This run uses the ASAP7 PDK with modified .lib files. The gates' delay, capacitance and power values were changed, so the results differ from those of the original ASAP7. The other PDK files (.lef, .gds, wire RC) are unchanged.

==> config.mk <==
export PLATFORM = asap7
export DESIGN_NAME = neuron_sweep_scheduler
export DESIGN_NICKNAME = d
export VERILOG_FILES = /design/src/rtl/neuron_pkg.sv /design/src/rtl/lif_update.sv /design/src/rtl/neuron_sweep_scheduler.sv
export SDC_FILE = /design/constraint.sdc
export NUM_CORES = 1
export LEC_CHECK = 0
export ABC_AREA = 1
export BUFFER_PORTS_ARGS = -buffer_cell BUFx2_ASAP7_75t_R
export CORE_MARGIN = 1.2
export CORE_UTILIZATION = 53
export CORNER = WC
export DETAILED_ROUTE_END_ITERATION = 7
export PLACE_DENSITY = 0.9
export SYNTH_ARGS = -nofsm -noshare
export SYNTH_HDL_FRONTEND = slang
export SYNTH_SLANG_ARGS = --single-unit
export WC_NLDM_LIB_FILES = /design/modified/asap7sc7p5t_AO_RVT_SS_nldm_211120.lib /design/modified/asap7sc7p5t_INVBUF_RVT_SS_nldm_220122.lib /design/modified/asap7sc7p5t_OA_RVT_SS_nldm_211120.lib /design/modified/asap7sc7p5t_SIMPLE_RVT_SS_nldm_211120.lib /design/modified/asap7sc7p5t_SEQ_RVT_SS_nldm_220123.lib
==> constraint.sdc <==
# times in ps, capacitances in fF
create_clock -name clk -period 750 [get_ports clk]
set_input_delay 37.5 -clock clk [delete_from_list [all_inputs] [get_ports clk]]
set_output_delay 37.5 -clock clk [all_outputs]
set_load 0.5 [all_outputs]
==> src/rtl/neuron_pkg.sv <==
// neuron_pkg
// Shared definitions for the membrane-potential sweep logic:
//   sweep_state_t  - states of the timestep sweep sequencer
//   NEURON_IDX_W   - neuron index width for the default neuron count
//   sat_signed()   - clamps a wide signed value into a signed range of a given width
package neuron_pkg;

   typedef enum logic [2:0] {
      ST_IDLE,
      ST_READ,
      ST_WRITE,
      ST_SPIKE,
      ST_DONE
   } sweep_state_t;

   localparam int DEFAULT_DEPTH = 256;
   localparam int NEURON_IDX_W  = $clog2(DEFAULT_DEPTH);

   // Clamp 'value' into [-(2^(width-1)), 2^(width-1)-1]; the caller truncates
   // the result to 'width' bits, which is then lossless.
   function automatic logic signed [63:0] sat_signed(input logic signed [63:0] value,
                                                     input int width);
      logic signed [63:0] maxVal;
      logic signed [63:0] minVal;
      maxVal = (64'sd1 <<< (width - 1)) - 64'sd1;
      minVal = -(64'sd1 <<< (width - 1));
      if (value > maxVal)
         return maxVal;
      else if (value < minVal)
         return minVal;
      else
         return value;
   endfunction

endpackage

==> src/rtl/lif_update.sv <==
// lif_update
// Combinational leaky-integrate-and-fire step for one neuron.
//   v        in   WIDTH signed  current membrane potential
//   current  in   WIDTH signed  synaptic input current
//   v_next   out  WIDTH signed  sat(v - (v >>> LEAK_SHIFT) + current)
//   fire     out  1             v_next has reached THRESHOLD
module lif_update
   import neuron_pkg::*;
#(
   parameter int WIDTH      = 32,
   parameter int THRESHOLD  = 1000,
   parameter int V_RESET    = 0,
   parameter int LEAK_SHIFT = 4
) (
   input  logic signed [WIDTH-1:0] v,
   input  logic signed [WIDTH-1:0] current,
   output logic signed [WIDTH-1:0] v_next,
   output logic                    fire
);

   // Two guard bits are enough: |v - v/2^k| < 2^WIDTH and adding one more
   // WIDTH-bit operand stays inside WIDTH+2 signed bits.
   localparam int EXT_W = WIDTH + 2;
   localparam logic signed [WIDTH-1:0] THR = WIDTH'(THRESHOLD);

   logic signed [EXT_W-1:0] vExt;
   logic signed [EXT_W-1:0] leakExt;
   logic signed [EXT_W-1:0] curExt;
   logic signed [EXT_W-1:0] sumExt;

   // Reset potential is applied by the sequencer, not here; this block only
   // decides whether the neuron fires.
   logic unusedReset;
   assign unusedReset = (V_RESET != 0);

   // Leak and integrate at extended width, then clamp back to the word range.
   always_comb begin
      vExt    = EXT_W'(v);
      curExt  = EXT_W'(current);
      leakExt = vExt >>> LEAK_SHIFT;
      sumExt  = vExt - leakExt + curExt;
      v_next  = WIDTH'(sat_signed(64'(sumExt), WIDTH));
      fire    = (v_next >= THR);
   end

endmodule

==> src/rtl/neuron_sweep_scheduler.sv <==
// neuron_sweep_scheduler
// On each timestep tick, walks every neuron address of the potential SRAM and
// performs a read / leak-integrate / threshold / write-back sequence, raising
// a spike event (valid/ready) whenever a neuron fires.
//   clk, reset    clock, asynchronous active-high reset
//   start         timestep tick, accepted only when idle
//   busy          sweep in progress (READ/WRITE/SPIKE)
//   done          one-cycle pulse at the end of a sweep
//   overrun       one-cycle pulse when a tick arrives while not idle (dropped)
//   sram_*        sole master of the single-port, registered-read SRAM
//   syn_addr      neuron whose synaptic current is requested
//   syn_current   combinational current for syn_addr
//   spike_*       spike event handshake, spike_addr held while valid
module neuron_sweep_scheduler
   import neuron_pkg::*;
#(
   parameter int WIDTH      = 32,
   parameter int DEPTH      = 256,
   parameter int THRESHOLD  = 1000,
   parameter int V_RESET    = 0,
   parameter int LEAK_SHIFT = 4
) (
   input  logic                     clk,
   input  logic                     reset,
   input  logic                     start,
   output logic                     busy,
   output logic                     done,
   output logic                     overrun,
   output logic                     sram_we,
   output logic [$clog2(DEPTH)-1:0] sram_addr,
   output logic signed [WIDTH-1:0]  sram_wdata,
   input  logic signed [WIDTH-1:0]  sram_rdata,
   output logic [$clog2(DEPTH)-1:0] syn_addr,
   input  logic signed [WIDTH-1:0]  syn_current,
   output logic                     spike_valid,
   input  logic                     spike_ready,
   output logic [$clog2(DEPTH)-1:0] spike_addr
);

   localparam int IDX_W = $clog2(DEPTH);
   localparam logic [IDX_W-1:0] LAST_IDX = IDX_W'(DEPTH - 1);
   localparam logic signed [WIDTH-1:0] VRST = WIDTH'(V_RESET);

   sweep_state_t state_q, state_d;
   logic [IDX_W-1:0] n_q, n_d;
   logic [IDX_W-1:0] spikeAddr_q, spikeAddr_d;

   logic signed [WIDTH-1:0] vNext;
   logic fire;

   lif_update #(
      .WIDTH      (WIDTH),
      .THRESHOLD  (THRESHOLD),
      .V_RESET    (V_RESET),
      .LEAK_SHIFT (LEAK_SHIFT)
   ) u_lif (
      .v       (sram_rdata),
      .current (syn_current),
      .v_next  (vNext),
      .fire    (fire)
   );

   // State, neuron index and latched spike address; reset abandons any sweep.
   always_ff @(posedge clk or posedge reset) begin
      if (reset) begin
         state_q     <= ST_IDLE;
         n_q         <= '0;
         spikeAddr_q <= '0;
      end else begin
         state_q     <= state_d;
         n_q         <= n_d;
         spikeAddr_q <= spikeAddr_d;
      end
   end

   // Next-state and output decode. The write-back in WRITE happens whether or
   // not the neuron fires, so spike backpressure never delays the SRAM update;
   // it only holds the sequencer in SPIKE before the next neuron.
   always_comb begin
      state_d     = state_q;
      n_d         = n_q;
      spikeAddr_d = spikeAddr_q;
      busy        = 1'b0;
      done        = 1'b0;
      sram_we     = 1'b0;
      sram_wdata  = '0;
      spike_valid = 1'b0;

      case (state_q)
         ST_IDLE: begin
            if (start) begin
               n_d     = '0;
               state_d = ST_READ;
            end
         end
         ST_READ: begin
            busy    = 1'b1;
            state_d = ST_WRITE;
         end
         ST_WRITE: begin
            busy    = 1'b1;
            sram_we = 1'b1;
            if (fire) begin
               sram_wdata  = VRST;
               spikeAddr_d = n_q;
               state_d     = ST_SPIKE;
            end else begin
               sram_wdata = vNext;
               if (n_q == LAST_IDX) begin
                  state_d = ST_DONE;
               end else begin
                  n_d     = n_q + 1'b1;
                  state_d = ST_READ;
               end
            end
         end
         ST_SPIKE: begin
            busy        = 1'b1;
            spike_valid = 1'b1;
            if (spike_ready) begin
               if (n_q == LAST_IDX) begin
                  state_d = ST_DONE;
               end else begin
                  n_d     = n_q + 1'b1;
                  state_d = ST_READ;
               end
            end
         end
         ST_DONE: begin
            done    = 1'b1;
            state_d = ST_IDLE;
         end
         default: begin
            state_d = ST_IDLE;
         end
      endcase
   end

   // Address ports simply follow the index; ticks outside IDLE are flagged.
   always_comb begin
      sram_addr  = n_q;
      syn_addr   = n_q;
      spike_addr = spikeAddr_q;
      overrun    = start && (state_q != ST_IDLE);
   end

endmodule

==> asap7_excerpts/config.mk <==
# From asap7/config.mk (excerpt)
# A value set with ?= is a default, which the design's own settings replace.
export DONT_USE_CELLS          = *x1p*_ASAP7* *xp*_ASAP7*
export DONT_USE_CELLS          += SDF* ICG*
export PLACE_DENSITY ?= 0.60
export MIN_ROUTING_LAYER       ?= M2
export MIN_CLK_ROUTING_LAYER   ?= M4
export MAX_ROUTING_LAYER       ?= M7
==> asap7_excerpts/tech.lef <==
# From asap7/lef/asap7_tech_1x_201209.lef (excerpt)
LAYER M2
  TYPE ROUTING ;
  DIRECTION HORIZONTAL ;
  WIDTH 0.018 ;
  PITCH 0.045 0.036 ;
END M2
LAYER M3
  TYPE ROUTING ;
  DIRECTION VERTICAL ;
  PITCH 0.036 ;
  WIDTH 0.018 ;
END M3
LAYER M4
  TYPE ROUTING ;
  DIRECTION HORIZONTAL ;
  PITCH 0.048 ;
  WIDTH 0.024 ;
END M4
LAYER M5
  TYPE ROUTING ;
  DIRECTION VERTICAL ;
  PITCH 0.048 ;
  WIDTH 0.024 ;
END M5
LAYER M6
  TYPE ROUTING ;
  DIRECTION HORIZONTAL ;
  PITCH 0.064 ;
  WIDTH 0.032 ;
END M6
LAYER M7
  TYPE ROUTING ;
  DIRECTION VERTICAL ;
  PITCH 0.064 ;
  WIDTH 0.032 ;
  TYPE ROUTING ;
  DIRECTION VERTICAL ;
END M7
# From asap7/lef/asap7sc7p5t_28_R_1x_220121a.lef (excerpt)
SITE asap7sc7p5t
  CLASS CORE ;
  SIZE 0.054 BY 0.270 ;
END asap7sc7p5t
==> asap7_excerpts/setRC.tcl <==
# From asap7/setRC.tcl (excerpt)
# kohm/um and fF/um, for estimates until the routed wires are extracted.
set_layer_rc -layer M2 -resistance 4.62311E-02 -capacitance 1.84542E-01
set_layer_rc -layer M3 -resistance 3.63251E-02 -capacitance 1.53955E-01
set_layer_rc -layer M4 -resistance 2.03083E-02 -capacitance 1.89434E-01
set_layer_rc -layer M5 -resistance 1.93005E-02 -capacitance 1.71593E-01
set_layer_rc -layer M6 -resistance 1.18619E-02 -capacitance 1.76146E-01
set_layer_rc -layer M7 -resistance 1.25311E-02 -capacitance 1.47030E-01
set_wire_rc -signal -resistance 3.23151E-02 -capacitance 1.73323E-01
set_wire_rc -clock -resistance 5.13971E-02 -capacitance 1.44549E-01
==> asap7_excerpts/modified/cells.lib <==
/* modified .lib: these are not the original PDK's values */
/* An excerpt, not the whole library; the values are the modified ones that the flow read. It holds,
   for a selection of cell families, the type with the most total area after synthesis of the first
   run. Some cells of the worst setup path after layout of the first run are included. Delay tables
   are given for some arcs of that path, cut to the rows and columns near its slews and loads. Where
   several tables fit an arc's edges, the slowest sets its delay; tables that set no delay on this
   path are left out. Further tables are examples, with their first few index points only. All files
   have the units and conditions of the first. Other cells, attributes and tables are omitted. */
/* /design/modified/asap7sc7p5t_AO_RVT_SS_nldm_211120.lib (modified) */
library (asap7sc7p5t_AO_RVT_SS_nldm_211120) {
  delay_model : table_lookup;
  capacitive_load_unit (1,ff);
  leakage_power_unit : "1pW";
  time_unit : "1ps";
  voltage_unit : "1V";
  nom_voltage : 0.63;
  lu_table_template (delay_template_7x7_x1) {
    variable_1 : input_net_transition;
    variable_2 : total_output_net_capacitance;
  }
  cell (AOI21x1_ASAP7_75t_R) {
    area : 0.11664;
    leakage_power () {
      value : 1374.67;
    }
    pin (Y) {
      direction : output;
      function : "(!A1 * !B) + (!A2 * !B)";
      max_capacitance : 23.04;
      timing () {
        related_pin : "A1";
        timing_sense : negative_unate;
        timing_type : combinational;
        cell_rise (delay_template_7x7_x1) {
          index_1 ("5, 10, 20");
          index_2 ("0.36, 0.72, 1.44");
          values ( \
            "15.8987, 19.1436, 25.3913", \
            "17.4681, 20.7365, 27.0747", \
            "20.4381, 23.8661, 30.2376" \
          );
        }
      }
    }
    pin (A1) {
      direction : input;
      capacitance : 1.1324;
    }
    pin (A2) {
      direction : input;
      capacitance : 0.973887;
    }
    pin (B) {
      direction : input;
      capacitance : 1.17298;
    }
  }
}
/* /design/modified/asap7sc7p5t_INVBUF_RVT_SS_nldm_220122.lib (modified) */
library (asap7sc7p5t_INVBUF_RVT_SS_nldm_211120) {
  lu_table_template (delay_template_7x7_x1) {
    variable_1 : input_net_transition;
    variable_2 : total_output_net_capacitance;
  }
  power_lut_template (power_template_7x7_x1) {
    variable_1 : input_transition_time;
    variable_2 : total_output_net_capacitance;
  }
  cell (BUFx2_ASAP7_75t_R) {
    area : 0.0729;
    leakage_power () {
      value : 2357.38;
    }
    pin (Y) {
      direction : output;
      function : "A";
      max_capacitance : 92.16;
    }
    pin (A) {
      direction : input;
      capacitance : 0.400135;
    }
  }
  cell (BUFx6f_ASAP7_75t_R) {
    area : 0.1458;
    pin (Y) {
      direction : output;
      function : "A";
      max_capacitance : 184.32;
      timing () {
        related_pin : "A";
        timing_sense : positive_unate;
        timing_type : combinational;
        cell_fall (delay_template_7x7_x1) {
          index_1 ("10, 20, 40");
          index_2 ("2.88, 5.76, 11.52");
          values ( \
            "22.5393, 25.4924, 30.4619", \
            "25.6393, 28.6513, 33.6759", \
            "31.763, 34.7956, 39.7939" \
          );
        }
      }
    }
    pin (A) {
      direction : input;
      capacitance : 0.8842;
    }
  }
  cell (INVx1_ASAP7_75t_R) {
    area : 0.04374;
    leakage_power () {
      value : 685.943;
    }
    pin (Y) {
      direction : output;
      function : "!A";
      max_capacitance : 46.08;
      internal_power () {
        related_pin : "A";
        rise_power (power_template_7x7_x1) {
          index_1 ("5, 10");
          index_2 ("0.72, 1.44");
          values ( \
            "0.0862906, 0.0876226", \
            "0.0838238, 0.0857226" \
          );
        }
      }
    }
    pin (A) {
      direction : input;
      capacitance : 0.44565;
    }
  }
  cell (INVx5_ASAP7_75t_R) {
    area : 0.10206;
    pin (Y) {
      direction : output;
      function : "!A";
      max_capacitance : 184.32;
      timing () {
        related_pin : "A";
        timing_sense : negative_unate;
        timing_type : combinational;
        cell_fall (delay_template_7x7_x1) {
          index_1 ("5, 10, 20");
          index_2 ("2.88, 5.76");
          values ( \
            "8.97951, 12.6797", \
            "11.3598, 15.0814", \
            "15.1317, 19.652" \
          );
        }
      }
    }
    pin (A) {
      direction : input;
      capacitance : 2.0773;
    }
  }
}
/* /design/modified/asap7sc7p5t_OA_RVT_SS_nldm_211120.lib (modified) */
library (asap7sc7p5t_OA_RVT_SS_nldm_211120) {
  lu_table_template (delay_template_7x7_x1) {
    variable_1 : input_net_transition;
    variable_2 : total_output_net_capacitance;
  }
  cell (OAI21x1_ASAP7_75t_R) {
    area : 0.11664;
    leakage_power () {
      value : 1565.55;
    }
    pin (Y) {
      direction : output;
      function : "(!A1 * !A2) + (!B)";
      max_capacitance : 46.08;
      timing () {
        related_pin : "A1";
        timing_sense : negative_unate;
        timing_type : combinational;
        cell_fall (delay_template_7x7_x1) {
          index_1 ("5, 10, 20");
          index_2 ("1.44, 2.88");
          values ( \
            "11.0602, 16.0793", \
            "12.1158, 17.179", \
            "14.1571, 19.2423" \
          );
        }
      }
    }
    pin (A1) {
      direction : input;
      capacitance : 1.23389;
    }
    pin (A2) {
      direction : input;
      capacitance : 1.04924;
    }
    pin (B) {
      direction : input;
      capacitance : 1.40107;
    }
  }
}
/* /design/modified/asap7sc7p5t_SIMPLE_RVT_SS_nldm_211120.lib (modified) */
library (asap7sc7p5t_SIMPLE_RVT_SS_nldm_211120) {
  lu_table_template (delay_template_7x7_x1) {
    variable_1 : input_net_transition;
    variable_2 : total_output_net_capacitance;
  }
  power_lut_template (power_template_7x7_x1) {
    variable_1 : input_transition_time;
    variable_2 : total_output_net_capacitance;
  }
  cell (AND2x2_ASAP7_75t_R) {
    area : 0.08748;
    leakage_power () {
      value : 2890.83;
    }
    pin (Y) {
      direction : output;
      function : "(A * B)";
      max_capacitance : 92.16;
      timing () {
        related_pin : "A";
        timing_sense : positive_unate;
        timing_type : combinational;
        cell_rise (delay_template_7x7_x1) {
          index_1 ("10, 20");
          index_2 ("1.44, 2.88, 5.76");
          values ( \
            "23.2123, 27.6411, 35.4509", \
            "25.258, 29.6731, 37.4805" \
          );
        }
      }
      internal_power () {
        related_pin : "B";
        rise_power (power_template_7x7_x1) {
          index_1 ("5, 10");
          index_2 ("1.44, 2.88, 5.76");
          values ( \
            "0.179114, 0.186918, 0.19385", \
            "0.176923, 0.184211, 0.191332" \
          );
        }
      }
    }
    pin (A) {
      direction : input;
      capacitance : 0.349047;
    }
    pin (B) {
      direction : input;
      capacitance : 0.382503;
    }
  }
  cell (FAx1_ASAP7_75t_R) {
    area : 0.20412;
    leakage_power () {
      value : 2241.77;
    }
    pin (CON) {
      direction : output;
      function : "(!A * !B) + (!A * !CI) + (!B * !CI)";
      max_capacitance : 46.08;
    }
    pin (SN) {
      direction : output;
      function : "(A * B * !CI) + (A * !B * CI) + (!A * B * CI) + (!A * !B * !CI)";
      max_capacitance : 46.08;
      timing () {
        related_pin : "CON";
        timing_sense : negative_unate;
        timing_type : combinational_fall;
        when : "(A * B * !CI)";
        cell_fall (delay_template_7x7_x1) {
          index_1 ("40, 80, 160");
          index_2 ("1.44, 2.88");
          values ( \
            "33.1728, 44.2408", \
            "44.5658, 59.176", \
            "59.722, 79.8716" \
          );
        }
      }
    }
    pin (A) {
      direction : input;
      capacitance : 1.29469;
    }
    pin (B) {
      direction : input;
      capacitance : 1.41662;
    }
    pin (CI) {
      direction : input;
      capacitance : 1.075;
    }
  }
  cell (NAND2x1_ASAP7_75t_R) {
    area : 0.08748;
    leakage_power () {
      value : 897.512;
    }
    pin (Y) {
      direction : output;
      function : "(!A) + (!B)";
      max_capacitance : 46.08;
      timing () {
        related_pin : "B";
        timing_sense : negative_unate;
        timing_type : combinational;
        cell_fall (delay_template_7x7_x1) {
          index_1 ("10, 20");
          index_2 ("0.72, 1.44, 2.88");
          values ( \
            "8.66368, 11.2717, 16.4198", \
            "11.0584, 14.0302, 19.1749" \
          );
        }
      }
      internal_power () {
        related_pin : "B";
        rise_power (power_template_7x7_x1) {
          index_1 ("5, 10, 20");
          index_2 ("0.72, 1.44, 2.88");
          values ( \
            "0.151737, 0.156483, 0.159936", \
            "0.145505, 0.151448, 0.155564", \
            "0.140666, 0.143872, 0.149872" \
          );
        }
      }
    }
    pin (A) {
      direction : input;
      capacitance : 0.721421;
    }
    pin (B) {
      direction : input;
      capacitance : 0.721066;
    }
  }
  cell (NOR2x1_ASAP7_75t_R) {
    area : 0.08748;
    leakage_power () {
      value : 1095.55;
    }
    pin (Y) {
      direction : output;
      function : "(!A * !B)";
      max_capacitance : 46.08;
      timing () {
        related_pin : "A";
        timing_sense : negative_unate;
        timing_type : combinational;
        cell_rise (delay_template_7x7_x1) {
          index_1 ("5, 10, 20");
          index_2 ("0.72, 1.44, 2.88");
          values ( \
            "19.9409, 26.5906, 39.7447", \
            "22.2748, 28.9738, 42.182", \
            "26.3151, 33.0642, 46.3527" \
          );
        }
      }
    }
    pin (A) {
      direction : input;
      capacitance : 0.930803;
    }
    pin (B) {
      direction : input;
      capacitance : 0.946097;
    }
  }
  cell (OR2x2_ASAP7_75t_R) {
    area : 0.08748;
    leakage_power () {
      value : 1706.12;
    }
    pin (Y) {
      direction : output;
      function : "(A) + (B)";
      max_capacitance : 92.16;
      timing () {
        related_pin : "A";
        timing_sense : positive_unate;
        timing_type : combinational;
        cell_rise (delay_template_7x7_x1) {
          index_1 ("5, 10, 20");
          index_2 ("1.44, 2.88, 5.76");
          values ( \
            "37.1066, 44.6544, 58.3153", \
            "39.7852, 47.3259, 61.0298", \
            "44.8606, 52.3818, 66.0528" \
          );
        }
      }
    }
    pin (A) {
      direction : input;
      capacitance : 0.487225;
    }
    pin (B) {
      direction : input;
      capacitance : 0.501426;
    }
  }
  cell (TIEHIx1_ASAP7_75t_R) {
    area : 0.04374;
    leakage_power () {
      value : 1.19623;
    }
    pin (H) {
      direction : output;
      function : "1";
    }
  }
  cell (XOR2x1_ASAP7_75t_R) {
    area : 0.17496;
    pin (Y) {
      direction : output;
      function : "(A * !B) + (!A * B)";
      max_capacitance : 46.08;
      timing () {
        related_pin : "A";
        timing_sense : positive_unate;
        timing_type : combinational;
        when : "!B";
        cell_fall (delay_template_7x7_x1) {
          index_1 ("5, 10, 20, 40");
          index_2 ("1.44, 2.88");
          values ( \
            "36.7041, 41.6364", \
            "37.9412, 42.8539", \
            "40.2868, 45.2329", \
            "44.9584, 49.8931" \
          );
        }
      }
    }
    pin (A) {
      direction : input;
      capacitance : 1.26682;
    }
    pin (B) {
      direction : input;
      capacitance : 1.27374;
    }
  }
  cell (XOR2x2_ASAP7_75t_R) {
    area : 0.16038;
    leakage_power () {
      value : 3719.43;
    }
    pin (Y) {
      direction : output;
      function : "(A * !B) + (!A * B)";
      max_capacitance : 92.16;
    }
    pin (A) {
      direction : input;
      capacitance : 0.762529;
    }
    pin (B) {
      direction : input;
      capacitance : 0.81104;
    }
  }
}
/* /design/modified/asap7sc7p5t_SEQ_RVT_SS_nldm_220123.lib (modified) */
library (asap7sc7p5t_SEQ_RVT_SS_nldm_220123) {
  lu_table_template (delay_template_7x7) {
    variable_1 : input_net_transition;
    variable_2 : total_output_net_capacitance;
  }
  cell (DFFASRHQNx1_ASAP7_75t_R) {
    area : 0.37908;
    leakage_power () {
      value : 4685.14;
    }
    pin (QN) {
      direction : output;
      function : "IQN";
      max_capacitance : 46.08;
      timing () {
        related_pin : "CLK";
        timing_sense : non_unate;
        timing_type : rising_edge;
        cell_rise (delay_template_7x7) {
          index_1 ("5, 10, 20");
          index_2 ("0.72, 1.44, 2.88");
          values ( \
            "55.8042, 61.821, 71.7981", \
            "57.1673, 63.195, 73.1691", \
            "59.9188, 65.9523, 75.9277" \
          );
        }
      }
    }
    pin (CLK) {
      direction : input;
      capacitance : 0.399263;
    }
    pin (D) {
      direction : input;
      capacitance : 0.485586;
    }
    pin (RESETN) {
      direction : input;
      capacitance : 0.647703;
    }
    pin (SETN) {
      direction : input;
      capacitance : 0.944297;
    }
    ff (IQN,IQNN) {
      clear : "!SETN";
      clocked_on : "CLK";
      next_state : "!D";
      preset : "!RESETN";
    }
  }
}
(results with the modified .lib)
* After elaboration in Yosys (flattened, before gate mapping) *
Cells that the tools add are included.

word-level totals
  output and inout bits = 61
  flip-flop bits (word level) = 19
  word-level logic and storage cells = 43

operators by class
  reduce and logical (&&, ||, !) cells = 8
  add/sub/neg operators = 3
  mux-type cells = 18
  eq/ne operators = 8
  order comparisons = 3

operators with widths
  kind                                                                                   count
  32-bit two-way mux                                                                     4
  33-bit by 32-bit adder with 34-bit output                                              1
  34-bit by 32-bit greater-than comparator with 1-bit output, second input constant      1
  34-bit by 32-bit less-than comparator with 1-bit output, second input constant         1
  32-bit by 28-bit subtractor with 33-bit output                                         1
  32-bit by 11-bit greater-or-equal comparator with 1-bit output, second input constant  1
  8-bit two-way mux                                                                      4
  8-bit one-hot mux with 3 select lines                                                  1
  3-bit two-way mux                                                                      4
  3-bit one-hot mux with 4 select lines                                                  1
  8-bit by 1-bit adder with 8-bit output, second input constant                          1
  8-bit == test, second input constant                                                   1
  3-bit by 2-bit == test with 1-bit output, second input constant                        2
  2-bit != test, second input constant                                                   3
  3-bit nonzero test                                                                     2
  1-bit two-way mux                                                                      4
  2-bit AND reduction                                                                    2
  4-bit AND reduction                                                                    1
  3-bit by 1-bit == test with 1-bit output, second input constant                        1
  3-bit == test, second input constant                                                   1
  3-bit zero test                                                                        1
  3-bit OR reduction                                                                     1
  1-bit logical AND                                                                      1

* Logic depth before layout (Yosys ltp) *
Gate-level depths: netlist of the first run.

  word-level depth = 8
  mapped depth = 26
  depth with buffers taken out = 24

* Cells and area by module *
Synthesis of the first run repeated with hierarchy kept, for this count alone.

unflattened totals
  cells, all modules = 848
  area, all modules = 84.535 um2

by module, submodules not included
  module                  times used  cells each  area an instance (um2)
  lif_update              1           624         59.705
  neuron_sweep_scheduler  1           224         24.830

* Least setup slack after synthesis of the first run *
No wires, ideal clock.

  kind = input-to-output
  start point = input port sram_rdata[13]
  end point = output port sram_wdata[12]
  setup slack = -6.8 ps
  data arrival time = 719.3 ps
  cell stages on the path = 23
  buffers on the path = 4
  cell sequence = INVx1 -> FAx1 -> XOR2x1 -> NAND2x1 -> INVx1 -> AND2x2 -> AND2x2 -> NAND2x1 -> NAND2x2 -> NAND2x2 -> NAND2x1 -> NAND2x2 -> NAND3x2 -> BUFx12f -> BUFx12f -> OAI21x1 -> AND3x1 -> AND3x1 -> NAND2x1 -> OAI21x1 -> BUFx2 -> AND3x1 -> BUFx2

between the ends
  word-level cells in the longest chain between the ends = 8
  elaborated cells on any way between the ends = 9
  classes of those cells = add/sub (2); order compare (3); mux (4)

RTL lines
  what                                                            RTL line                       source
  from (decl)                                                     neuron_sweep_scheduler.sv:32   input logic signed [WIDTH-1:0] sram_rdata,
  32-bit by 28-bit subtractor with 33-bit output (*)              lif_update.sv:41               sumExt = vExt - leakExt + curExt;
  33-bit by 32-bit adder with 34-bit output (*)                   lif_update.sv:41
  34-bit by 32-bit less-than comparator with 1-bit output         neuron_pkg.sv:29               else if (value < minVal)
  32-bit two-way mux                                              neuron_pkg.sv:29
  32-bit two-way mux (*)                                          neuron_pkg.sv:27               if (value > maxVal)
  32-bit by 11-bit greater-or-equal comparator with 1-bit output  lif_update.sv:43               fire = (v_next >= THR);
  32-bit two-way mux (*)                                          neuron_sweep_scheduler.sv:103  if (fire) begin
  32-bit two-way mux (*)                                          neuron_sweep_scheduler.sv:89   case (state_q)
  to (decl)                                                       neuron_sweep_scheduler.sv:31   output logic signed [WIDTH-1:0] sram_wdata,

Mark *: on every way between the ends. The rest lies on a longest branch, timed or not.

* Final worst setup path of the first run *
  start point = input port sram_rdata[18]
  end point = output port sram_wdata[20]

The elaborated chain is that of the path after synthesis.

* Use of the excerpt's cells after synthesis of the first run *
instances and area
  library cell                   count  total area (um2)
  NAND2x1                        188    16.446
  AND2x2                         107    9.360
  INVx1                          171    7.480
  DFFASRHQNx1                    19     7.203
  FAx1                           31     6.328
  OAI21x1                        46     5.365
  XOR2x2                         31     4.972
  BUFx2                          37     2.697
  XOR2x1                         10     1.750
  NOR2x1                         13     1.137
  AOI21x1                        6      0.700
  BUFx6f                         4      0.583
  OR2x2                          2      0.175
  TIEHIx1                        1      0.044
  types not in the excerpt (17)  191    23.036
  all cells                      857    87.276

* Slew, load and delay along the final worst setup path of the first run *
Loads are pin plus wire capacitance. Wire resistance can move a delay away from a plain table lookup.

launch
  kind = input-to-output
  input arrival = 37.5 ps

arcs
  library cell      arc        transitions   wire delay to the input (ps)  input transition (ps)  fanout  output load (fF)  cell delay (ps)  output arrival (ps)
  BUFx12f           A -> Y     rise -> rise  0.1                           0.4                    2       4.05              15.9             53.6
  INVx5             A -> Y     rise -> fall  0.6                           10.6                   1       2.44              10.9             65.0
  FAx1              A -> CON   fall -> rise  0.4                           10.2                   2       2.56              59.7             125.2
  FAx1              CON -> SN  rise -> fall  0.0                           112.1                  2       1.45              50.7             175.9
  BUFx3             A -> Y     fall -> fall  0.2                           82.3                   1       2.24              44.4             220.5
  XOR2x1            A -> Y     fall -> fall  0.5                           16.4                   3       2.85              44.0             265.0
  NAND2x1           B -> Y     fall -> rise  0.7                           34.2                   2       2.00              25.1             290.8
  BUFx3             A -> Y     rise -> rise  0.3                           38.4                   1       1.90              30.6             321.8
  OAI21x1           A1 -> Y    rise -> fall  0.4                           14.7                   2       2.27              15.8             337.9
  NAND2x1           B -> Y     fall -> rise  0.6                           25.9                   1       0.93              16.8             355.2
  NAND2x1           B -> Y     rise -> fall  0.1                           18.8                   2       1.77              14.8             370.1
  NAND2x1           B -> Y     fall -> rise  0.2                           19.3                   1       1.19              16.5             386.8
  [... 3 more ...]  --         --            --                            --                     --      --                --               --
  NAND3x2           A -> Y     rise -> fall  0.4                           47.2                   6       5.21              24.6             480.6
  BUFx6f            A -> Y     fall -> fall  0.6                           32.0                   2       3.50              29.9             511.1
  BUFx6f            A -> Y     fall -> fall  0.2                           12.2                   2       3.43              23.7             535.0
  NAND2x2           A -> Y     fall -> rise  0.5                           11.8                   2       1.24              13.4             548.8
  AND3x1            A -> Y     rise -> rise  0.1                           15.4                   1       0.80              27.9             576.8
  AND2x2            A -> Y     rise -> rise  0.1                           16.3                   1       1.27              23.9             600.8
  NAND3x1           C -> Y     rise -> fall  0.1                           13.4                   1       1.46              14.7             615.6
  OAI21x1           A1 -> Y    fall -> rise  0.2                           18.2                   3       3.49              29.0             644.8
  BUFx6f            A -> Y     rise -> rise  0.2                           48.5                   2       3.82              31.8             676.9
  BUFx12f           A -> Y     rise -> rise  0.3                           14.8                   10      5.58              21.5             698.6
  AND3x1            A -> Y     rise -> rise  1.2                           12.9                   1       1.01              28.6             728.4
  BUFx3             A -> Y     rise -> rise  0.2                           22.2                   1       1.20              24.2             752.7

end of the path
  data arrival time = 752.9 ps
  required time = 712.5 ps
  setup slack = -40.4 ps

(results with the modified .lib)
==> run_results.csv, run 1 <==
group,metric,value,unit
outcome,outcome,"finished with violations",
outcome,violations,"setup timing",
run,drv_cap,0,
die,ios,129,
die,initial_core_util,0.551,
die,die_height,15.2,um
layout,fill_cells,568,
die,core_area,158,um^2
timing,setup_viol,31,
grt,grt_pass1_wl,3980,um
timing,worst_slew_pin_slew,217,ps
layout,nets,1313,
synth,yosys_most_used_dff,"DFFASRHQNx1",
grt,grt_max_degree,27,
placed_design,dp.cells,1214,
routing,drt_pass1_iterations,3,
routing,postRouteAntennaNets,0,
clock_tree,holdBufCountCts,0,
synth,syn_avg_cell_area,0.102,um^2
critical_path,cpPeakStageDelay,110,ps
clock_tree,cts_htree_levels,1,
routing,routed_wl,2900,um
layout,final_core_util,0.779,
timing,rsz0062_at_grt,"yes",
critical_path,crit_slowest_cell,"FAx1",
critical_path,r2r-start,"sram_addr[0]",
critical_path,startpoint,"sram_rdata[18]",
synth,syn_area,87.3,um^2
critical_path,critPathMaxFanout,10,
timing,min_period,790,ps
placed_design,dp_hpwl,1860,um
layout,drive_gt1_frac,0.549,
timing,fin_skew,3.73,ps
layout,syn2layout_area_growth,41.3,%
timing,fmax,1.27,GHz
clock_tree,clock_latency,65,ps
pwr,irDropWorstVdd,0.00147,V
critical_path,reg2reg_slack,286,ps
routing,num_vias,8676,
critical_path,r2r-end,"sram_addr[2]",
timing,max_slew_margin,0.322,
routing,via_per_inst,6.65,
critical_path,cp-end-kind,"output port",
pwr,p_per_area,4140,mW/mm^2
routing,drcViolationCount,0,
grt,grt_pass1_vias,8345,
timing,fin_hold_ws,16.4,ps
clock_tree,clk_pin_slew,28,ps
clock_tree,cts_made_buffers,3,
synth,synthArstFlopShare,1.00,
synth,yosysWarningCount,1,
grt,grt_usage,0.132,
worst_hold_path,hold_path_class,"in2async",
critical_path,setup.worst_path.start_class,"input pin",
timing,post-route-period-util,1.05,
placed_design,port_buffers,128,
critical_path,r2r_cells,11,
pwr,p_leak,1700,nW
routing,wl_per_cell,2.23,um
critical_path,critical_path.endpoint,"sram_wdata[20]",
critical_path,path_common_cell,"NAND2x1",
synth,synth.distinct_cells,31,
placed_design,gp_congestion,0.586,
clock_tree,cts.sink_count,19,
layout,fin_cells,1305,
synth,synth_cells,857,
critical_path,critPathRequiredTime,713,ps
routing,drt_iter0_drc,147,
grt,overflow,0,
critical_path,cp_data_arrival_time,753,ps
layout,diodes,0,
timing,finalMaxSlewViolations,0,
clock_tree,clockBufferDepth,2,
timing,timing.final.ws_setup,-40.4,ps
clock_tree,root_buffer,"BUFx4",
die,die_x,15.2,um
timing,hold_violations,0,
synth,seq_area_frac_synth,0.0825,
die,dieArea,232,um^2
clock_tree,cts_tree,"built",
synth,ys_ff_latch,19,
critical_path,path_class,"in2out",
die,rows,46,
==> final cells by class <==
type                            instances  area, um^2  share of cell area
Sequential cell                        19        7.20              0.0584
Tie cell                               19       0.831             0.00674
Timing Repair Buffer                  378        33.6               0.272
Clock buffer                            4       0.379             0.00307
Inverter                              181        8.69              0.0704
Tap cell                               92        2.68              0.0217
Multi-Input combinational cell        612        70.0               0.568
==> stage by stage <==
| step | worst slack (ps) | total power [mW] | cell area (um^2) | TNS [ps] |
|---|---|---|---|---|
| after floorplan | 2.18 | 0.309 | 88.0 | 0 |
| after global placement | -85.2 | 0.416 | 111 | -2259 |
| after detailed placement | -109 | 0.424 | 111 | -3487 |
| after CTS | -4.57 | 0.474 | 120 | -19.1 |
| after global routing | -53.3 | 0.525 | 123 | -1267 |
| final | -40.4 | 0.511 | 123 | -970 |
==> repair_timing <==
action,CTS,global route
pin swaps,62,59
endpoints found under the hold margin,0,0
gates resized for setup,66,73
setup buffers,66,21
cloned,2,0
setup endpoints to repair,39,38
==> critical path, delay by kind of cell <==
| kind | cells | cell delay (ps) |
|---|---|---|
| AOI/OAI and AO/OA | 2 | 45 |
| xor gates and xnor gates | 1 | 44 |
| adders and majority gates | 1 | 110 |
| buffers and inverters | 9 | 233 |
| and+or+nand+nor | 13 | 274 |
==> Yosys cell counts, types with 13 or more instances <==
| cell | count | area share |
|---|---|---|
| OAI21x1 | 46 | 0.061 |
| FAx1 | 31 | 0.073 |
| XOR2x2 | 31 | 0.057 |
| NAND3x1 | 33 | 0.061 |
| NOR2x1 | 13 | 0.013 |
| DFFASRHQNx1 | 19 | 0.083 |
| INVx1 | 171 | 0.086 |
| BUFx2 | 37 | 0.031 |
| NAND2x1 | 188 | 0.19 |
| NAND2x2 | 26 | 0.043 |
| AND2x2 | 107 | 0.11 |
| OA21x2 | 27 | 0.032 |
| AND3x1 | 57 | 0.057 |
==> how the worst min path moves through the flow <==
stage	cells after the start	end	slack (ps)
final	3	state_q[1]	16
after global routing	3	state_q[1]	18
after CTS	3	state_q[1]	18
after detailed placement	1	spike_addr[7]	64
after global placement	1	spike_addr[1]	63
after floorplan	1	spike_addr[1]	61
==> state kept, by name (all words and copies together), names as in the netlist <==
name	count
sram_addr	8
spike_addr	8
state_q	3
==> power by group <==
part / internal [mW] / switching (mW) / total (mW) / leakage (nW)
clock network: 0.00807 / 0.00682 / 0.0149 / 7.37
registers: 0.0277 / 0.00324 / 0.0310 / 42.9
logic: 0.266 / 0.197 / 0.465 / 1650
==> kinds of logic after synthesis <==
family / Yosys count / share of synthesized area
and+or+nand+nor: 439 / 0.497
buffers and inverters: 227 / 0.142
AOI/OAI and AO/OA: 86 / 0.108
xor gates and xnor gates: 43 / 0.0807
adders and majority gates: 42 / 0.0890
DFF: 19 / 0.0825
other: 1 / 0.000501
==> cells in the final DEF, fill, tap and decap left out, drive strengths merged <==
cell type,n
AO21,6
INV,181
DFFASRHQN,19
AND4,1
OR2,2
AND3,57
OA211,1
XOR2,41
NAND3,37
NOR2,13
OA21,27
AOI21,6
BUF,382
XNOR2,2
FA,31
NAND2,215
OR3,2
OAI21,46
AND2,114
MAJ,11
TIEHI,19
==> metal layers <==
layer | track usage | vias up | routed length, um
M7 | 0 | - | 0
M6 | 0 | 0 | 0
M5 | 0.0314 | 0 | 159
M4 | 0.0252 | 132 | 319
M3 | 0.329 | 780 | 1620
M2 | 0.244 | 4609 | 805
M1 | - | 3155 | -
Power figures use the tool's default switching activity.
==> run 2, diff against run 1 <==
--- a/config.mk
+++ b/config.mk
@@ -8,10 +8,10 @@
 export ABC_AREA = 1
 export BUFFER_PORTS_ARGS = -buffer_cell BUFx2_ASAP7_75t_R
 export CORE_MARGIN = 1.2
-export CORE_UTILIZATION = 53
+export CORE_UTILIZATION = 58
 export CORNER = WC
 export DETAILED_ROUTE_END_ITERATION = 7
-export PLACE_DENSITY = 0.9
+export PLACE_DENSITY = 0.93
 export SYNTH_ARGS = -nofsm -noshare
 export SYNTH_HDL_FRONTEND = slang
 export SYNTH_SLANG_ARGS = --single-unit
==> constraint.sdc (replaced) <==
# times in ps, capacitances in fF
create_clock -name clk -period 775 [get_ports clk]
set_input_delay 38.75 -clock clk [delete_from_list [all_inputs] [get_ports clk]]
set_output_delay 38.75 -clock clk [all_outputs]
set_load 0.5 [all_outputs]
(results with the modified .lib)
==> run_results.csv, run 2 (same netlist as run 1, synthesis figures left out) <==
group,metric,value,unit
timing,fmax,1.22,GHz
placed_design,port_buffers,128,
layout,layout_common_cells,"178 x NAND2x1, 147 x INVx1, 134 x BUFx3, 117 x BUFx2, 106 x AND2x2",
critical_path,startpoint,"sram_rdata[3]",
run,drv_cap,0,
placed_design,placed_cell_area,102,um^2
grt,grt_usage,0.114,
critical_path,setup.worst_path.start_class,"input pin",
timing,post-route-period-util,1.06,
clock_tree,cts_tree,"built",
routing,drcViolationCount,0,
grt,overflow,0,
clock_tree,cts_htree_levels,1,
outcome,outcome,"finished with violations",
layout,layout_commonest_cell,"NAND2x1",
grt,grt_max_degree,26,
critical_path,cp-end-kind,"output port",
critical_path,critPathRequiredTime,736,ps
layout,syn2layout_area_growth,28.2,%
die,initial_core_util,0.602,
die,core_area,145,um^2
grt,grt_pass1_wl,3240,um
routing,num_vias,7844,
die,die_height,14.7,um
timing,setup-tns-final,-943,ps
timing,min_period,819,ps
timing,rsz0062_at_grt,"yes",
routing,routed_wl,2350,um
timing,hold_violations,0,
critical_path,path_class,"in2out",
critical_path,r2r-start,"sram_addr[0]",
clock_tree,clock_latency,64,ps
routing,wl_per_cell,1.98,um
layout,nets,1201,
outcome,violations,"setup timing",
clock_tree,root_buffer,"BUFx4",
die,ios,129,
timing,worst_slew_pin_slew,183,ps
routing,drt_iter0_drc,99,
critical_path,cp_data_arrival_time,781,ps
worst_hold_path,hold_path_class,"in2async",
timing,fin_skew,3.49,ps
grt,grt_pass1_vias,7291,
critical_path,critPathMaxFanout,5,
clock_tree,cts.sink_count,19,
layout,drive_gt1_frac,0.493,
die,rows,44,
timing,setup_viol,31,
routing,via_per_inst,6.60,
die,dieArea,215,um^2
layout,diodes,0,
routing,postRouteAntennaNets,0,
pwr,irDropWorstVdd,0.00134,V
clock_tree,clk_pin_slew,27,ps
timing,timing.final.ws_setup,-44.4,ps
placed_design,dp_hpwl,1680,um
routing,drt_pass1_iterations,4,
timing,finalMaxSlewViolations,0,
clock_tree,cts_made_buffers,3,
timing,max_slew_margin,0.428,
layout,final_cell_area,112,um^2
pwr,p_leak,1410,nW
placed_design,gp_congestion,0.560,
pwr,p_per_area,3750,mW/mm^2
clock_tree,clockBufferDepth,2,
die,die_x,14.7,um
-- run 2: cell types whose count changed in the layout (fill, tap and decap cells not counted), moves of 8 or more --
cell     change
NAND2x1      +8
NAND2x2      -9
BUFx2       +28
BUFx3      -132
-- run 2: path summary, 6_finish.rpt --
check / to / slack [ps] / cells past startpoint
setup / recovery: sram_wdata[25] / -44 / 28
hold / removal: spike_addr[0] / 19 / 3
setup reg to reg: sram_addr[1] / 314 / 10
hold reg to reg: spike_addr[2] / 65 / 1
max in group asynchronous: sram_addr[3] / 733 / 3
min in group clk: state_q[0] / 42 / 5
-- run 2: per-layer routing --
metal  wire [um]  vias up  global-route usage
M1             -     2928                   -
M2           670     4168               0.224
M5           109        0              0.0186
M7             0        -                   0
M4           296      115              0.0228
M3          1270      633               0.275
M6             0        0                   0
-- run 2: repair_timing --
action                                 CTS  global route
endpoints found under the hold margin    0             0
setup endpoints to repair               31            31
pin swaps                               21            63
setup buffers                           35            36
hold buffers                             0             0
gates resized for setup                  3            74
gates cloned                             2             0
-- run 2: metrics by stage --
step,utilization,hold WS [ps],worst slack [ps],power (mW),instances
after floorplan,-,61.4,15.7,0.299,875
after global placement,0.703,63.1,-48.0,0.351,1112
after detailed placement,0.703,64.9,-64.1,0.356,1112
after CTS,0.732,19.3,1.47,0.384,1153
after global routing,0.772,20.3,-64.9,0.433,1189
final,0.772,19.0,-44.4,0.419,1189
-- run 2: power by group --
part	internal (mW)	total, mW	leakage [nW]	switching, mW
clock	0.00780	0.0140	7.37	0.00623
combinational	0.200	0.375	1360	0.174
sequential	0.0268	0.0299	42.9	0.00301
-- run 2: layout make-up --
type                    count  area, um^2
well taps                  88        2.57
flip-flops and latches     19        7.20
fillers                   554        33.1
multi-input cells         612        69.7
tie cells                  19       0.831
clock buffers               4       0.379
repair buffers            266        22.7
inverters                 181        8.56
-- run 2: worst max-delay path: stages --
cell and delay (ps):
BUFx2 19, INVx1 23, FAx1 120, BUFx3 43, BUFx3 25, NOR2x1 24, OA21x2 34, NAND2x1 16
BUFx3 29, NAND2x2 15, NAND2x2 12, NAND3x1 25, NAND2x1 21, NAND2x1 21, INVx2 21, NAND2x2 19
NAND2x1 13, NAND2x1 14, NAND2x1 16, NAND2x1 20, AND3x1 30, AND2x2 26, NAND2x2 11, OAI21x1 30
NAND2x2 24, BUFx6f 37, NOR2x2 21, BUFx3 23
==> run 3, diff against run 2 <==
--- a/config.mk
+++ b/config.mk
@@ -8,11 +8,13 @@
 export ABC_AREA = 1
 export BUFFER_PORTS_ARGS = -buffer_cell BUFx2_ASAP7_75t_R
 export CORE_MARGIN = 1.2
-export CORE_UTILIZATION = 58
+export CORE_UTILIZATION = 53
 export CORNER = WC
 export DETAILED_ROUTE_END_ITERATION = 7
-export PLACE_DENSITY = 0.93
+export PLACE_DENSITY = 0.9
 export SYNTH_ARGS = -nofsm -noshare
 export SYNTH_HDL_FRONTEND = slang
+export SYNTH_HIERARCHICAL = 1
+export SYNTH_MINIMUM_KEEP_SIZE = 0
 export SYNTH_SLANG_ARGS = --single-unit
 export WC_NLDM_LIB_FILES = /design/modified/asap7sc7p5t_AO_RVT_SS_nldm_211120.lib /design/modified/asap7sc7p5t_INVBUF_RVT_SS_nldm_220122.lib /design/modified/asap7sc7p5t_OA_RVT_SS_nldm_211120.lib /design/modified/asap7sc7p5t_SIMPLE_RVT_SS_nldm_211120.lib /design/modified/asap7sc7p5t_SEQ_RVT_SS_nldm_220123.lib
==> constraint.sdc (replaced) <==
# times in ps, capacitances in fF
create_clock -name clk -period 665 [get_ports clk]
set_input_delay 33.25 -clock clk [delete_from_list [all_inputs] [get_ports clk]]
set_output_delay 33.25 -clock clk [all_outputs]
set_load 0.5 [all_outputs]
(results with the modified .lib)
==> run_results.csv, run 3 <==
group,metric,value,unit
grt,grt_usage,0.136,
pwr,clkPwrFrac,0.030,
grt,grt_pass1_wl,4030,um
clock_tree,cts.sink_count,19,
synth,syn_avg_cell_area,0.0997,um^2
clock_tree,cts_made_buffers,3,
routing,drt_pass1_iterations,4,
die,die_x,15.0,um
clock_tree,clock_latency,66,ps
clock_tree,cts_htree_levels,1,
synth,synth_commonest_cells,"178 x NAND2x1, 161 x INVx1, 98 x AND2x2",
synth,yosysTopAreaCell,"NAND2x1",
synth,seq_area_frac_synth,0.0852,
layout,final_core_util,0.809,
synth,synth_top_area_frac,0.184,
die,dieArea,226,um^2
timing,hold_violations,0,
clock_tree,clockBufferDepth,2,
clock_tree,cts_tree,"built",
clock_tree,root_buffer,"BUFx4",
run,drv_cap,0,
pwr,p_int,351,uW
die,ios,129,
synth,yosys_most_used_dff,"DFFASRHQNx1",
routing,dr_wl_m4,302,um
synth,synth_cells,848,
placed_design,gp_congestion,0.589,
timing,fin_hold_ws,8.70,ps
timing,max_slew_margin,0.476,
routing,m2_length,828,um
routing,num_vias,8848,
outcome,violations,"setup timing",
routing,postRouteAntennaNets,0,
die,initial_core_util,0.541,
pwr,finalPower,591,uW
die,die_height,15.0,um
synth,syn_area,84.5,um^2
layout,diodes,0,
timing,min_period,737,ps
pwr,irDropWorstVdd,0.00185,V
routing,via_per_inst,6.65,
routing,m3_wirelength,1640,um
timing,finalMaxSlewViolations,0,
pwr,p_per_area,4680,mW/mm^2
outcome,outcome,"finished with violations",
critical_path,critPathMaxFanout,8,
critical_path,critPathRequiredTime,632,ps
layout,nets,1339,
timing,rsz0062_at_grt,"yes",
critical_path,crit_slowest_cell,"FAx1",
layout,syn2layout_area_growth,49.5,%
pwr,p_leak,1840,nW
routing,wl_per_cell,2.18,um
timing,timing.final.ws_setup,-72.0,ps
layout,layout_commonest_cell,"BUFx3",
timing,setup_viol,51,
synth,synthArstFlopShare,1.00,
routing,routed_wl,2900,um
routing,drcViolationCount,0,
timing,setup-tns-final,-3016,ps
synth,synth.distinct_cells,29,
synth,netlist_top_cells_area,"NAND2x1 18%, AND2x2 10%, DFFASRHQNx1 8.5%",
pwr,p_comb_frac,0.912,
pwr,switching_share,0.402,
clock_tree,holdBufCountCts,0,
timing,fmax,1.36,GHz
grt,overflow,0,
pwr,switchingPower,238,uW
placed_design,dp.cells,1259,
clock_tree,clk_pin_slew,32,ps
die,core_area,156,um^2
grt,grt_pass1_vias,8532,
critical_path,cp_top_family,"simple AND/OR/NAND/NOR gates",
timing,worst_slew_pin_slew,168,ps
critical_path,cp.buffers_inverters,9,
timing,fin_skew,3.60,ps
critical_path,path_class,"in2out",
placed_design,port_buffers,128,
layout,final_cell_area,126,um^2
synth,yosysWarningCount,33,
critical_path,setup.worst_path.start_class,"input pin",
layout,layout_common_cells,"300 x BUFx3, 156 x NAND2x1, 114 x INVx1, 87 x BUFx2, 81 x AND2x2",
worst_hold_path,hold_path_class,"in2async",
placed_design,place_ws,-125,ps
synth,ys_ff_latch,19,
critical_path,cp_data_arrival_time,704,ps
synth,synth.most_common_cell,"NAND2x1",
pwr,p_seq_frac,0.058,
placed_design,placed_cell_area,115,um^2
routing,drt_iter0_drc,165,
grt,grt_max_degree,25,
critical_path,cpPeakStageDelay,84,ps
placed_design,dp_hpwl,1970,um
timing,post-route-period-util,1.11,
critical_path,cp-end-kind,"output port",
layout,fin_cells,1331,
die,rows,46,
critical_path,path_cells,"BUFx2 > BUFx3 > FAx1 > BUFx3 > XOR2x2 > AND2x4 > INVx2 > OA21x2 > OAI21x1 > NAND2x1 > AND2x2 > AND2x4 > NAND3x2 > BUFx6f > INVx5 > OAI21x1 > AND3x1 > NAND2x2 > NAND3x1 > AND2x4 > BUFx12f > INVx13 > AND3x1 > BUFx3",
layout,drive_gt1_frac,0.592,
run 3: area by class of cell:
class	count	area, um^2
Timing Repair Buffer	424	38.2
Tie cell	19	0.831
Timing Repair inverter	4	0.671
Fill cell	542	29.9
Multi-Input combinational cell	588	66.8
Tap cell	92	2.68
Sequential cell	19	7.20
Clock inverter	1	0.102
Inverter	181	9.56
Clock buffer	3	0.306
run 3: logic make-up after synthesis:
family,after synthesis,share of synthesized area
other,1,0.000517
XOR/XNOR,42,0.0804
AND/OR/NAND/NOR,401,0.459
AO/OA/AOI/OAI,105,0.131
buffers and inverters,240,0.155
adder cells (fa/ha/maj),40,0.0888
flip-flops,19,0.0852
run 3: timing repair:
action | in CTS | in global routing
setup endpoints to repair | 51 | 51
pin swaps | 73 | 62
setup buffers | 46 | 19
cloned | 4 | 0
gates resized for setup | 103 | 56
run 3: power groups by stage:
stage / clock, mW / sequential (mW) / combinational (mW)
6_report: 0.0175 / 0.0343 / 0.539
5_1_grt: 0.0179 / 0.0345 / 0.551
3_3_place_gp: 0 / 0.0342 / 0.432
2_1_floorplan: 0 / 0.0341 / 0.304
4_1_cts: 0.0168 / 0.0341 / 0.491
3_5_place_dp: 0 / 0.0345 / 0.444
run 3: metal layers:
| metal | global-route usage | vias up | share of wire |
|---|---|---|---|
| M2 | 0.249 | 4680 | 0.29 |
| M4 | 0.0255 | 131 | 0.10 |
| M3 | 0.344 | 829 | 0.57 |
| M5 | 0.0271 | 0 | 0.043 |
| M1 | - | 3208 | - |
| M7 | 0 | - | 0 |
| M6 | 0 | 0 | 0 |
run 3: final timing paths:
path                                      from        endpoint  slack (ps)  depth (start not counted)
worst max-delay path            sram_rdata[22]  sram_wdata[10]         -72                         24
worst min-delay path                     reset    sram_addr[3]           9                          3
worst max register to register      state_q[1]   spike_addr[0]         278                          5
worst min register to register    sram_addr[5]    sram_addr[5]          96                          3
max in group asynchronous                reset   spike_addr[3]         632                          3
min in group clk                         start      state_q[1]          24                          4
run 3: worst reg2reg max path, stage delays in order (launching register included):
cell	delay (ps)
DFFASRHQNx1	83
INVx2	33
AND3x1	99
BUFx3	77
AND3x1	41
AO21x1	31
